### src/rtl/fetch_unit_pkg.sv
// fetch_unit_pkg: shared widths, reset PC, NOP encoding and queue entry type
// for the instruction fetch unit.
package fetch_unit_pkg;
    localparam int XLEN = 32;
    localparam logic [XLEN-1:0] RESET_PC_DEFAULT = 32'h0000_0000;
    localparam logic [XLEN-1:0] NOP = 32'h0000_0013;

    typedef struct packed {
        logic [XLEN-1:0] inst;
        logic [XLEN-1:0] pc;
    } fetch_entry_t;

    function automatic logic [XLEN-1:0] align_pc(input logic [XLEN-1:0] pc);
        return pc & ~XLEN'(3);
    endfunction
endpackage

### src/rtl/fetch_queue.sv
// fetch_queue: synchronous FIFO with single-cycle flush; head is read combinationally.
module fetch_queue #(
    parameter int DEPTH = 2,
    parameter int WIDTH = 64
) (
    input  logic                     clk,
    input  logic                     rst,
    input  logic                     flush,
    input  logic                     push,
    input  logic                     pop,
    input  logic [WIDTH-1:0]         push_data,
    output logic [WIDTH-1:0]         head,
    output logic                     empty,
    output logic [$clog2(DEPTH):0]   count
);
    localparam int AW = $clog2(DEPTH);

    logic [WIDTH-1:0] mem [DEPTH];
    logic [AW:0]      wr_ptr, rd_ptr;

    // Extra pointer bit distinguishes full from empty.
    assign count = wr_ptr - rd_ptr;
    assign empty = count == '0;
    assign head  = mem[rd_ptr[AW-1:0]];

    always_ff @(posedge clk or posedge rst) begin
        if (rst) begin
            wr_ptr <= '0;
            rd_ptr <= '0;
        end else if (flush) begin
            wr_ptr <= '0;
            rd_ptr <= '0;
        end else begin
            if (push) wr_ptr <= wr_ptr + (AW+1)'(1);
            if (pop)  rd_ptr <= rd_ptr + (AW+1)'(1);
        end
    end

    always_ff @(posedge clk) begin
        if (push && !flush) mem[wr_ptr[AW-1:0]] <= push_data;
    end
endmodule

### src/rtl/fetch_unit.sv
// fetch_unit: issues sequential instruction fetches, queues returned words for the
// decoder, and discards in-flight responses after a redirect.
module fetch_unit
    import fetch_unit_pkg::*;
#(
    parameter logic [XLEN-1:0] RESET_PC = RESET_PC_DEFAULT,
    parameter int              DEPTH    = 2
) (
    input  logic            clk,
    input  logic            rst,
    output logic            imem_req_valid,
    input  logic            imem_req_ready,
    output logic [XLEN-1:0] imem_req_addr,
    input  logic            imem_resp_valid,
    input  logic [XLEN-1:0] imem_resp_data,
    input  logic            redirect_valid,
    input  logic [XLEN-1:0] redirect_pc,
    output logic            inst_valid,
    input  logic            inst_ready,
    output logic [XLEN-1:0] instruction,
    output logic [XLEN-1:0] inst_pc
);
    localparam int CW = $clog2(DEPTH) + 1;

    logic [XLEN-1:0] fetch_pc, resp_pc;
    logic [CW-1:0]   outstanding, drop_cnt, occupancy;
    logic [CW:0]     load;
    logic            empty, pop, push, accept;
    fetch_entry_t    head;

    assign inst_valid = !empty && !redirect_valid;
    assign pop        = inst_valid && inst_ready;

    // Reserve a queue slot for every request in flight so responses never overflow.
    assign load           = {1'b0, outstanding} + {1'b0, occupancy} - (CW+1)'(pop);
    assign imem_req_valid = !rst && !redirect_valid && load < (CW+1)'(DEPTH);
    assign imem_req_addr  = fetch_pc;
    assign accept         = imem_req_valid && imem_req_ready;
    assign push           = imem_resp_valid && !redirect_valid && drop_cnt == '0;
    assign instruction    = empty ? NOP : head.inst;
    assign inst_pc        = empty ? RESET_PC : head.pc;

    fetch_queue #(.DEPTH(DEPTH), .WIDTH(2*XLEN)) u_queue (
        .clk      (clk),
        .rst      (rst),
        .flush    (redirect_valid),
        .push     (push),
        .pop      (pop),
        .push_data({imem_resp_data, resp_pc}),
        .head     (head),
        .empty    (empty),
        .count    (occupancy)
    );

    always_ff @(posedge clk or posedge rst) begin
        if (rst) begin
            fetch_pc    <= RESET_PC;
            resp_pc     <= RESET_PC;
            outstanding <= '0;
            drop_cnt    <= '0;
        end else begin
            outstanding <= outstanding + CW'(accept) - CW'(imem_resp_valid);
            if (redirect_valid) begin
                fetch_pc <= align_pc(redirect_pc);
                resp_pc  <= align_pc(redirect_pc);
                drop_cnt <= outstanding - CW'(imem_resp_valid);
            end else begin
                if (accept) fetch_pc <= fetch_pc + 32'd4;
                if (push)   resp_pc  <= resp_pc + 32'd4;
                if (imem_resp_valid && drop_cnt != '0) drop_cnt <= drop_cnt - CW'(1);
            end
        end
    end
endmodule
### config.mk
export PLATFORM = asap7
export DESIGN_NAME = fetch_unit
export DESIGN_NICKNAME = d
export VERILOG_FILES = /design/src/rtl/fetch_unit_pkg.sv /design/src/rtl/fetch_queue.sv /design/src/rtl/fetch_unit.sv
export SDC_FILE = /design/constraint.sdc
export NUM_CORES = 1
export LEC_CHECK = 0
export ABC_AREA = 0
export ABC_CLOCK_PERIOD_IN_PS = 590
export CAP_MARGIN = 25
export CORE_UTILIZATION = 53
export CORNER = WC
export DETAILED_ROUTE_END_ITERATION = 16
export DONT_BUFFER_PORTS = 1
export GPL_TIMING_DRIVEN = 0
export PLACE_DENSITY = 0.71
export SYNTH_ARGS = -nofsm -noshare
export SYNTH_HDL_FRONTEND = slang
export SYNTH_SLANG_ARGS = --single-unit
### constraint.sdc
# times in ps, capacitances in fF
create_clock -name clk -period 590 [get_ports clk]
set_input_delay 88.5 -clock clk [delete_from_list [all_inputs] [get_ports clk]]
set_output_delay 88.5 -clock clk [all_outputs]
set_load 3 [all_outputs]
==> flow_metrics.tcl <==
set metrics [dict create \
    status "completed" \
    slew-limit-headroom 0.492 \
    clock-sinks 192 \
    min_from "imem_resp_data[26]" \
    max_freq_mhz 1710 \
    reg2reg_from "resp_pc[14]" \
    ys.flop_type "DFFHQNx1" \
    ys_top_cells_by_area "DFFHQNx1, DFFASRHQNx1, AO21x1" \
    tns_ps 0 \
    ant_nets 0 \
    period_minus_slack_ps 586 \
    async_flop_share 0.354 \
    cts_root_buf "BUFx4" \
    power_leakage_nw 2170 \
    gr-total-overflow 0 \
    vias_per_cell 7.42 \
    yosysWarnings 1 \
    drt_wl_total_um 3520 \
    multiInputGateArea_um2 69.1 \
    die_w_um 18.6 \
    whs_endpoint "u_queue.mem[1][58]" \
    die_h_um 18.6 \
    cts_buffers 17 \
    cts_tree "built" \
    synth-seq-area-share 0.423 \
    drcViolationCount 0 \
    design_area_um2 179 \
    htree_num_levels 4 \
    grt_usage 0.119 \
    r2r_cells 6 \
    io_pins 168 \
    grt_pass1_vias 9861 \
    wl_per_cell_um 2.32 \
    timing_hold_violations_final 0 \
    clk_pin_slew_ps 32 \
    drt_iter0_drc 268 \
    holdPathStages 3 \
    clk_latency_ps 131 \
    worstMarginPinSlew_ps 163 \
    syn-instance-count 1148 \
    antenna_cells 0 \
    crit_path_end_kind "primary output" \
    drv_cap 0 \
    grt_max_degree 30 \
    setup_viol 0 \
    crit_arrival_ps 497 \
    peakVddDrop_mv 6.10 \
    path_class "flop to primary output" \
    clock_tree.buffer_depth 2 \
    numPortBuffers 0 \
    drt-pass1-iter-count 4 \
    rows 61 \
    routabilityCongestion 0.586 \
    clock_skew_ps 10.2 \
    post-route-util 0.654 \
    die_area_um2 347 \
    dp_hpwl_um 2480 \
    synth_area_leader_cell "DFFHQNx1" \
    required_ps 501 \
    drive_gt1_frac 0.370 \
    vias 11276 \
    core-area_um2 273 \
    avgSynthCellArea_um2 0.128 \
    ys_ff_latch 192 \
    drv_slew 0 \
    fin_crit_sh 0.993 \
    path_max_fanout 8 \
    dpl_cell_area_um2 154 \
    ff_latch_area_um2 61.9 \
    rsz0062_at_grt "yes" \
    syn2layout_area_growth_pct 22.1 \
    grt_pass1_wl_um 5240 \
    r2r-end "resp_pc[31]" \
    nets 1454 \
    power_density_nw_per_um2 8530 \
    fillers 1454 \
    ys_types 29 \
    start_util 0.536 \
    rrSetupSlack_ps 10 \
    synth.top_cell.area_share 0.247 \
    worst_setup_path_start_kind "flop" \
    syn_area_um2 146 \
    min_path_type "input port to flop" \
]
area by class of cell:
class,count,area share
multi-input cells,691,0.386
flip-flops and latches,192,0.347
inverters,122,0.0301
clock buffers,18,0.0213
well taps,122,0.0199
plain buffers,141,0.0908
tie cells,72,0.0176
clock inverters,14,0.0222
repair buffers,147,0.0650
sequential cells by signal (all words and copies together) (netlist names):
| signal | flops |
|---|---|
| resp_pc | 30 |
| imem_req_addr | 30 |
| u_queue.wr_ptr | 2 |
| drop_cnt | 2 |
| u_queue.mem | 124 |
| u_queue.rd_ptr | 2 |
| outstanding | 2 |
per-stage QoR:
stage	cells	total power (W)	hold WS, ps	setup WS (ps)
4_1_cts	1490	0.00140	0.229	-4.44
5_1_grt	1519	0.00157	0.971	-8.97
3_5_place_dp	1342	0.00109	80.0	-0.628
6_report	1519	0.00152	6.59	4.30
3_3_place_gp	1340	0.00109	78.9	-1.52
2_1_floorplan	1218	0.00103	77.0	36.1
layer usage:
metal / GRT usage / routed length, µm / vias up
M5: 0.0206 / 60 / 2
M6: 0 / 0 / 2
M4: 0.0416 / 480 / 87
M3: 0.237 / 1730 / 824
M1: - / - / 4244
M7: 0.00131 / 4 / -
M2: 0.281 / 1240 / 6117
cell families after synthesis:
group,share of synthesized area
AND/OR/NAND/NOR,0.200
XOR/XNOR,0.0230
buffers and inverters,0.107
AO/OA/AOI/OAI,0.246
other,0.000598
flip-flops,0.423
critical path, stage by stage (launching register included):
cell and delay, ps:
DFFASRHQNx1 87, BUFx3 42, XNOR2x2 52, NAND2x2 25, BUFx12f 39, BUFx6f 32
OA211x2 56, BUFx6f 31
report_power, final:
group          switching (W)  total [W]  internal (W)
clock network       0.000139   0.000265      0.000126
logic               0.000315   0.000711      0.000395
registers          0.0000720   0.000548      0.000476
total               0.000526    0.00152      0.000997
how the worst max path moves through the flow:
| stage | from | end | slack (ps) | depth (start not counted) |
|---|---|---|---|---|
| 6_report | u_queue.rd_ptr[0] | instruction[16] | 4 | 7 |
| 3_5_place_dp | resp_pc[3] | resp_pc[31] | -0.6 | 6 |
| 2_1_floorplan | resp_pc[3] | resp_pc[31] | 36 | 6 |
| 5_1_grt | u_queue.rd_ptr[0] | inst_pc[16] | -9 | 7 |
| 4_1_cts | u_queue.rd_ptr[0] | inst_pc[3] | -4 | 7 |
| 3_3_place_gp | resp_pc[3] | resp_pc[31] | -2 | 6 |
synth_stat cells, drive strengths merged (33+ instances only):
master	instances
AND3	63
INV	122
NOR2	58
DFFHQN	124
OA211	62
AND2	33
AO21	143
BUF	141
NAND2	99
OA21	58
DFFASRHQN	68
what timing repair did:
item | in CTS | in global routing
endpoints found under the setup margin | 64 | 63
resized for setup | 25 | 157
setup buffers | 9 | 14
pin swaps | 0 | 3
cloned | 0 | 5
endpoints found under the hold margin | 132 | 10
hold buffers | 107 | 10
placed cells by master, fill, tap and decap left out, drive strengths merged, types with 12 or more instances in the layout:
cell / count
INV: 126
OAI21: 15
TIEHI: 68
DFFASRHQN: 68
OR4: 24
AO32: 23
BUF: 306
OR3: 21
AO21: 143
XOR2: 13
AOI21: 24
NOR2: 58
NAND2: 99
OR2: 12
AO221: 13
OA21: 58
OA211: 62
AND2: 33
AND3: 63
DFFHQN: 124
(Power assumes the default switching activity.)
